$ cat src/rtl/hazard_scoreboard.sv
// Purpose: load-use stall, redirect flush and operand-forwarding select generation for the in-order pipeline.
// Latency: stall/flush_fd are combinational in the decode cycle; e_fwd_rs1/e_fwd_rs2 are registered and apply in execute one cycle later.
// Backpressure: stall holds PC and F/D and injects an execute bubble; redirect overrides stall and squashes F/D.
// Optional feature: define HAZARD_PERF_EN to add the perf_stalls / perf_flushes cycle counters.
module hazard_scoreboard #(
    parameter int PIPE_DEPTH    = 3,
    parameter int REG_AW        = 5,
    parameter int LOAD_FWD_SLOT = 2,
    parameter int FWD_W         = 2
) (
    input  logic              clock,
    input  logic              reset,
    input  logic              d_valid,
    input  logic [REG_AW-1:0] d_rs1,
    input  logic [REG_AW-1:0] d_rs2,
    input  logic              d_uses_rs1,
    input  logic              d_uses_rs2,
    input  logic [REG_AW-1:0] d_rd,
    input  logic              d_we,
    input  logic              d_is_load,
    input  logic              redirect,
    output logic              stall,
    output logic              flush_fd,
    output logic [FWD_W-1:0]  e_fwd_rs1,
    output logic [FWD_W-1:0]  e_fwd_rs2
`ifdef HAZARD_PERF_EN
    ,
    output logic [31:0]       perf_stalls,
    output logic [31:0]       perf_flushes
`endif
);

    // One in-flight producer: slot 0 is execute, slot PIPE_DEPTH-1 is writeback.
    typedef struct packed {
        logic              vld;
        logic [REG_AW-1:0] rd;
        logic              ld;
    } sb_entry_t;

    sb_entry_t        sb [PIPE_DEPTH];
    logic [FWD_W-1:0] sel_rs1;
    logic [FWD_W-1:0] sel_rs2;
    logic             lu_rs1;
    logic             lu_rs2;
    logic             accept;

    // Youngest matching producer per operand; scan oldest-to-youngest so the lowest slot wins.
    always_comb begin
        sel_rs1 = '0;
        sel_rs2 = '0;
        lu_rs1  = 1'b0;
        lu_rs2  = 1'b0;
        for (int j = PIPE_DEPTH - 1; j >= 0; j--) begin
            if (sb[j].vld && (sb[j].rd == d_rs1)) begin
                sel_rs1 = FWD_W'(j + 1);
                lu_rs1  = sb[j].ld && ((j + 1) < LOAD_FWD_SLOT);
            end
            if (sb[j].vld && (sb[j].rd == d_rs2)) begin
                sel_rs2 = FWD_W'(j + 1);
                lu_rs2  = sb[j].ld && ((j + 1) < LOAD_FWD_SLOT);
            end
        end
        // x0, unused operands and empty decode slots never create a dependency.
        if (!(d_valid && d_uses_rs1 && (d_rs1 != '0))) begin
            sel_rs1 = '0;
            lu_rs1  = 1'b0;
        end
        if (!(d_valid && d_uses_rs2 && (d_rs2 != '0))) begin
            sel_rs2 = '0;
            lu_rs2  = 1'b0;
        end
    end

    // A taken redirect squashes decode, so any load-use stall it would have caused is moot.
    always_comb begin
        flush_fd = redirect;
        stall    = (lu_rs1 || lu_rs2) && !redirect;
        accept   = d_valid && !stall && !redirect;
    end

    // Shift the scoreboard one stage per cycle; slot 0 gets the issuing instruction or a bubble.
    always_ff @(posedge clock or posedge reset) begin
        if (reset) begin
            for (int k = 0; k < PIPE_DEPTH; k++) begin
                sb[k] <= '0;
            end
        end else begin
            for (int k = 1; k < PIPE_DEPTH; k++) begin
                sb[k] <= sb[k-1];
            end
            sb[0].vld <= accept && d_we && (d_rd != '0);
            sb[0].rd  <= d_rd;
            sb[0].ld  <= d_is_load;
        end
    end

    // Selects follow the instruction into execute; stalled, flushed or empty issue forwards nothing.
    always_ff @(posedge clock or posedge reset) begin
        if (reset) begin
            e_fwd_rs1 <= '0;
            e_fwd_rs2 <= '0;
        end else begin
            e_fwd_rs1 <= accept ? sel_rs1 : '0;
            e_fwd_rs2 <= accept ? sel_rs2 : '0;
        end
    end

`ifdef HAZARD_PERF_EN
    // Free-running event counters; they wrap naturally at 2^32.
    always_ff @(posedge clock or posedge reset) begin
        if (reset) begin
            perf_stalls  <= '0;
            perf_flushes <= '0;
        end else begin
            if (stall)    perf_stalls  <= perf_stalls + 32'd1;
            if (flush_fd) perf_flushes <= perf_flushes + 32'd1;
        end
    end
`endif

endmodule

$ cat config.mk
export PLATFORM = asap7
export DESIGN_NAME = hazard_scoreboard
export DESIGN_NICKNAME = d
export VERILOG_FILES = /design/src/rtl/hazard_scoreboard.sv
export SDC_FILE = /design/constraint.sdc
export NUM_CORES = 1
export LEC_CHECK = 0
export ABC_CLOCK_PERIOD_IN_PS = 580
export BUFFER_PORTS_ARGS = -buffer_cell BUFx4_ASAP7_75t_R
export CAP_MARGIN = 20
export CORE_ASPECT_RATIO = 1.1
export CORE_MARGIN = 2.5
export CORE_UTILIZATION = 50
export CORNER = TC
export CTS_CLUSTER_DIAMETER = 10
export DETAILED_ROUTE_END_ITERATION = 8
export GPL_ROUTABILITY_DRIVEN = 0
export PLACE_DENSITY = 0.82
export SETUP_SLACK_MARGIN = 30.0
export SLEW_MARGIN = 20
export SYNTH_ARGS = -nofsm -noshare
export SYNTH_HDL_FRONTEND = slang
export SYNTH_SLANG_ARGS = --single-unit
$ cat constraint.sdc
# times in ps, capacitances in fF
create_clock -name clock -period 580 [get_ports clock]
set_input_delay 29 -clock clock [delete_from_list [all_inputs] [get_ports clock]]
set_output_delay 29 -clock clock [all_outputs]
set_load 1 [all_outputs]
==> metrics.cfg, run 1 <==
[sta]
setup_viol=0
period_minus_slack_ps=327.9
tns_ps=0
max_clock_freq_ghz=3.050
rsz0062_at_grt=no
setup_ws_ps=252.1
fin_skew_ps=4.080
tightest_slew_ps=189.6
final.period_utilization_pct=56.53
slew_headroom_pct=40.76
final_hold_viol_count=0
drv_slew=0

[logic_synthesis]
yosysSeqAreaShare_pct=48.19
yosysTopAreaCell=DFFASRHQNx1
synth_top_area_share_pct=48.19
postSynthAreaPerCell_um2=0.1660
ys_top_cells_by_area=DFFASRHQNx1, XNOR2x2, XOR2x2
synthesis.area_um2=18.09
syn_inst=109
synth_cell_types=18
ys_warn_count=1
synth_seq_cells=23

[place]
place_ws_ps=312.5
io_buffers=28
place_area_um2=23.12
hpwlAfterDp_um=324.2

[die]
die_area_um2=121.4
start_util_pct=53.72
dieWidth_um=10.74
row_count=22
core_um2=33.68
boundaryPins=29
die_y_um=11.31

[cts]
ctsLongestPathBuffers=2
cts_tree=built
cts_root_buf=BUFx2
clk_latency_ps=48
cts_resized=0
ctsHtreeMaxLevel=1
postCtsSetupBuffers=0
cts_sinks=23
clk_pin_slew_ps=38
cts_buffers=3

[flow_run]
drv_cap=0

[worst_setup_path]
critical_path_peak_fanout=4
worst-path-buf-inv=2
crit_type=register to primary output
endpoint_kind=primary output
reg2reg_from=sb[12]
cp.required_ps=551
startpoint=sb[18]
slowest_delay_ps=76
slowest_stage=DFFASRHQNx1
crit_family=simple AND/OR/NAND/NOR gates
path_cells=XOR2x2, AND4x1, AND5x1, AOI21x1, INVx1, BUFx4
worstPathArrival_ps=299
cp-start-kind=register

[finish]
final_cell_mix=BUFx4, DFFASRHQNx1, TIEHIx1
drive_gt1_share_pct=42.53
nets=198
antennaDiodeCount=0
finish.utilization_pct=72.12
layout_commonest_cell=BUFx4
final_cell_area_um2=24.29
area_delta_synth_final_pct=34.25

[routing]
wirelength_um=377
ant_nets=0
vias=1196
wl_m3_um=184
drt_iter0_drc=11
wl_per_cell_um=1.729
wl_m2_um=122
via_per_inst=5.486
drc_errors=0
wl_m4_um=46
drt_pre_antenna_iters=4

[global_route]
grtUsageTotal_pct=3.820
grt_pass1_vias=1231
grt_first_pass_wirelength_um=581
overflow=0
grt_max_degree=24

[power_and_ir_drop]
power_density_nw_per_um2=3281
total_power_uw=79.71
ir_drop_mv=2.532
p_leak_nw=15.70

[worst_hold_path]
hp-start=d_we
min_path_type=input pin to register

[status]
status=finished, final reports clean

-- power breakdown --
part / leakage (nW) / switching [mW] / internal, mW
logic: 11.5 / 0.00840 / 0.0132
registers: 3.90 / 0.00209 / 0.0354
clock network: 0.273 / 0.0135 / 0.00706
-- logic make-up after synthesis --
logic type | after synthesis | share of synthesized area (%)
buffers and inverters | 23 | 5.721
AO/OA/AOI/OAI | 6 | 4.029
XOR/XNOR | 30 | 26.59
other | 1 | 0.2417
AND/OR/NAND/NOR | 26 | 15.23
flip-flops | 23 | 48.19
-- registers in the layout, indices dropped and copies added (netlist names) --
| name | cells |
|---|---|
| e_fwd_rs2 | 2 |
| e_fwd_rs1 | 2 |
| sb | 19 |
-- area by class of cell --
type | instances | area (µm²)
Inverter | 22 | 0.9623
Timing Repair Buffer | 40 | 3.732
Multi-Input combinational cell | 62 | 8.296
Tie cell | 23 | 1.006
Clock buffer | 4 | 0.2916
Tap cell | 44 | 1.283
Fill cell | 182 | 9.390
Sequential cell | 23 | 8.719
-- worst reg2reg max path, delay by kind of cell (launching register included) --
| kind | cells | stage delay (ps) |
|---|---|---|
| AO/OA/AOI/OAI | 1 | 13 |
| AND/OR/NAND/NOR | 3 | 117 |
| flip-flops | 1 | 76 |
| XOR/XNOR | 1 | 43 |
-- path summary, 6_finish.rpt --
| kind | end | slack (ps) | depth (start not counted) |
|---|---|---|---|
| max in group asynchronous | e_fwd_rs1[1] | 517 | 2 |
| max reg2reg | e_fwd_rs2[1] | 314 | 5 |
| min in group asynchronous | sb[17] | 30 | 2 |
| min reg2reg | sb[13] | 55 | 1 |
| max | stall | 252 | 6 |
| min | sb[20] | 4 | 2 |
-- per-stage QoR --
stage               std cells  hold slack [ps]
floorplan                 131            18.62
global placement          202            41.58
detailed placement        202            41.70
CTS                       218            3.464
global route              218            2.866
finish                    218            4.155
-- Yosys cell counts --
library cell / n
AND3x1: 3
AND4x1: 3
AND5x1: 4
AO21x1: 1
AOI211x1: 1
AOI21x1: 3
BUFx2: 1
DFFASRHQNx1: 23
INVx1: 22
NOR2x1: 1
NOR3x1: 2
OAI21x1: 1
OR3x1: 5
OR4x1: 4
OR5x1: 4
TIEHIx1: 1
XNOR2x2: 20
XOR2x2: 10
-- repair_timing --
| item | in CTS | in global routing |
|---|---|---|
| hold buffers | 12 | 0 |
| hold endpoints to repair | 6 | 0 |
| endpoints found under the setup margin | 0 | 0 |
-- layer usage --
| metal | track usage [%] | up-vias | part of all wire (%) |
|---|---|---|---|
| M6 | 0 | 0 | 0 |
| M5 | 1.661 | 0 | 6.1 |
| M2 | 6.908 | 653 | 32 |
| M1 | - | 464 | - |
| M7 | 0 | - | 0 |
| M3 | 7.843 | 65 | 49 |
| M4 | 2.256 | 14 | 12 |
(Power assumes the default switching activity.)
==> run 2, diff against run 1 <==
--- a/config.mk
+++ b/config.mk
@@ -5,7 +5,7 @@
 export SDC_FILE = /design/constraint.sdc
 export NUM_CORES = 1
 export LEC_CHECK = 0
-export ABC_CLOCK_PERIOD_IN_PS = 580
+export ABC_CLOCK_PERIOD_IN_PS = 325
 export BUFFER_PORTS_ARGS = -buffer_cell BUFx4_ASAP7_75t_R
 export CAP_MARGIN = 20
 export CORE_ASPECT_RATIO = 1.1
==> constraint.sdc (replaced) <==
# times in ps, capacitances in fF
create_clock -name clock -period 325 [get_ports clock]
set_input_delay 16.25 -clock clock [delete_from_list [all_inputs] [get_ports clock]]
set_output_delay 16.25 -clock clock [all_outputs]
set_load 1 [all_outputs]
==> run 2 against run 1 <==
  * Worst hold slack worse by 1.1 ps
  * Core utilization increased by 2.2 points
  * Clock-buffer cell count is the same
  * Clock skew is 0.085 ps higher
  * Via count up 5.4%
  * Cell area up 3.0%
  * Total power increased by 81%
  * Combinational power up 85%
  * Sequential cell count did not move
  * Critical path depth is the same
  * Critical path type unchanged
  * Critical endpoint unchanged
  * Largest power group unchanged
  * Highest routed layer unchanged
==> metrics.cfg, run 2 (synthesis gave the netlist of run 1 again) <==
[status]
status=finished, final reports clean  ; unchanged

[sta]
setup_viol=0  ; unchanged
drv_slew=0  ; unchanged
max_clock_freq_ghz=3.275
rsz0062_at_grt=yes  ; was no
period_minus_slack_ps=305.3
fin_skew_ps=4.166  ; was 4.080 ps
slew_headroom_pct=41.74  ; was 40.76%
tightest_slew_ps=186.4  ; was 189.6 ps
tns_ps=0  ; unchanged
final_hold_viol_count=0  ; unchanged
final.period_utilization_pct=93.94

[cts]
ctsLongestPathBuffers=2  ; unchanged
ctsHtreeMaxLevel=1  ; unchanged
cts_sinks=23  ; unchanged
cts_buffers=3  ; unchanged
cts_root_buf=BUFx2  ; unchanged
clk_latency_ps=48  ; about the same
cts_tree=built  ; unchanged
clk_pin_slew_ps=38  ; about the same

[worst_setup_path]
critical_path_peak_fanout=3  ; was 4
path_cells=XOR2x2, AND4x1, AND5x1, AOI21x1, INVx1, BUFx4f  ; was XOR2x2, AND4x1, AND5x1, AOI21x1, INVx1, BUFx4
crit_family=simple AND/OR/NAND/NOR gates  ; unchanged
cp.required_ps=309  ; was 551 ps
worst-path-buf-inv=2  ; unchanged
crit_type=register to primary output  ; unchanged
worstPathArrival_ps=289  ; was 299 ps
slowest_delay_ps=77  ; was 76 ps
endpoint_kind=primary output  ; unchanged
slowest_stage=DFFASRHQNx1  ; unchanged
cp-start-kind=register  ; unchanged

[finish]
nets=207  ; was 198
layout_commonest_cell=BUFx4  ; unchanged
final_cell_mix=BUFx4, DFFASRHQNx1, TIEHIx1  ; unchanged
largest_register_ffs=19  ; unchanged
area_delta_synth_final_pct=38.27  ; was 34.25%
antennaDiodeCount=0  ; unchanged
top_register=sb  ; unchanged
finish.utilization_pct=74.29  ; was 72.12%
fill_cells=164  ; was 182
ff_latch_area_um2=8.719  ; unchanged
multiInputGateArea_um2=8.296  ; unchanged
stdcell_count=227  ; was 218
top_regs=sb (19), e_fwd_rs1 (2), e_fwd_rs2 (2)  ; unchanged
drive_gt1_share_pct=45.36  ; was 42.53%

[die]
dieWidth_um=10.74  ; unchanged
boundaryPins=29  ; unchanged
start_util_pct=53.72  ; unchanged
die_y_um=11.31  ; unchanged
row_count=22  ; unchanged
core_um2=33.68  ; unchanged
die_area_um2=121.4  ; unchanged

[flow_run]
drv_cap=0  ; unchanged

[global_route]
grt_first_pass_wirelength_um=593  ; was 581 µm
grt_pass1_vias=1226  ; was 1231
grt_max_degree=24  ; unchanged
overflow=0  ; unchanged
grtUsageTotal_pct=3.954  ; was 3.820%

[routing]
drc_errors=0  ; unchanged
via_per_inst=5.555  ; was 5.486
vias=1261  ; was 1196
drt_pre_antenna_iters=4  ; unchanged
drt_iter0_drc=10  ; was 11
ant_nets=0  ; unchanged
wirelength_um=389  ; was 377 µm
wl_per_cell_um=1.714  ; was 1.729 µm

[power_and_ir_drop]
p_leak_nw=16.73  ; was 15.70 nW
power_density_nw_per_um2=5761  ; was 3281 nW/µm²
ir_drop_mv=4.019  ; was 2.532 mV

[worst_hold_path]
min_path_type=input pin to register  ; unchanged

[place]
place_inst=202  ; unchanged
hpwlAfterDp_um=322.1  ; was 324.2 µm
io_buffers=28  ; unchanged

==> run 2: changes by cell type in the layout (fill, tap and decap cells not counted) <==
cell    change
BUFx4f      +1
BUFx3       +4
BUFx4       -1
BUFx2       +5
==> run 2: layer usage <==
metal,part of all wire [%],vias up,track usage (%),wire length (µm)
M5,5.4,0,1.559,21
M6,0,0,0,0
M3,51,66,8.426,198
M2,34,700,7.026,131
M4,9.8,13,2.222,38
M7,0,-,0,0
M1,-,482,-,-
==> run 2: timing repair <==
| item | in CTS | in global routing |
|---|---|---|
| gates resized for setup | 1 | 0 |
| setup endpoints to repair | 1 | 1 |
| endpoints found under the hold margin | 10 | 1 |
| hold buffers | 16 | 1 |
| setup buffers | 3 | 1 |
| pin swaps | 4 | 3 |
| gates cloned | 0 | 0 |
==> run 2: path summary, 6_finish.rpt <==
path | end | cells past startpoint | slack (ps) | start
setup / recovery | stall | 6 | 20 | sb[15]
hold / removal | sb[18] | 3 | 3 | d_rd[3]
setup reg to reg | sb[20] | 8 | 36 | sb[15]
hold reg to reg | sb[13] | 1 | 56 | sb[20]
max in group asynchronous | sb[6] | 2 | 276 | reset
min in group asynchronous | sb[10] | 2 | 16 | reset
==> run 2: layout make-up <==
class	instances	share of cell area (%)
sequential	23	34.85
timing repair buffer	49	17.83
tie	23	4.021
inverter	22	3.846
clock buffer	4	1.166
multi-input combinational	62	33.16
tap	44	5.128
==> run 2: power by group <==
part / internal (mW) / total, mW / switching (mW) / leakage [nW]
Combinational: 0.0247 / 0.0400 / 0.0153 / 12.6
Clock: 0.0126 / 0.0372 / 0.0246 / 0.273
Sequential: 0.0632 / 0.0669 / 0.00371 / 3.90
==> run 2: tightest hold or removal path: stages <==
cell and delay (ps):
BUFx2 15, BUFx4 24, BUFx2 18
==> run 2: per-stage QoR <==
step                      hold WS [ps]  instance area, µm²  power, mW  setup WS, ps
after detailed placement         28.86               23.12     0.1049         60.02
after floorplan                  5.874               19.06    0.09215         75.52
after global routing            0.2994               25.02     0.1487         8.121
final                            3.037               25.02     0.1441         19.68
after global placement           28.82               23.12     0.1042         63.70
after CTS                        2.392               24.86     0.1437         17.69
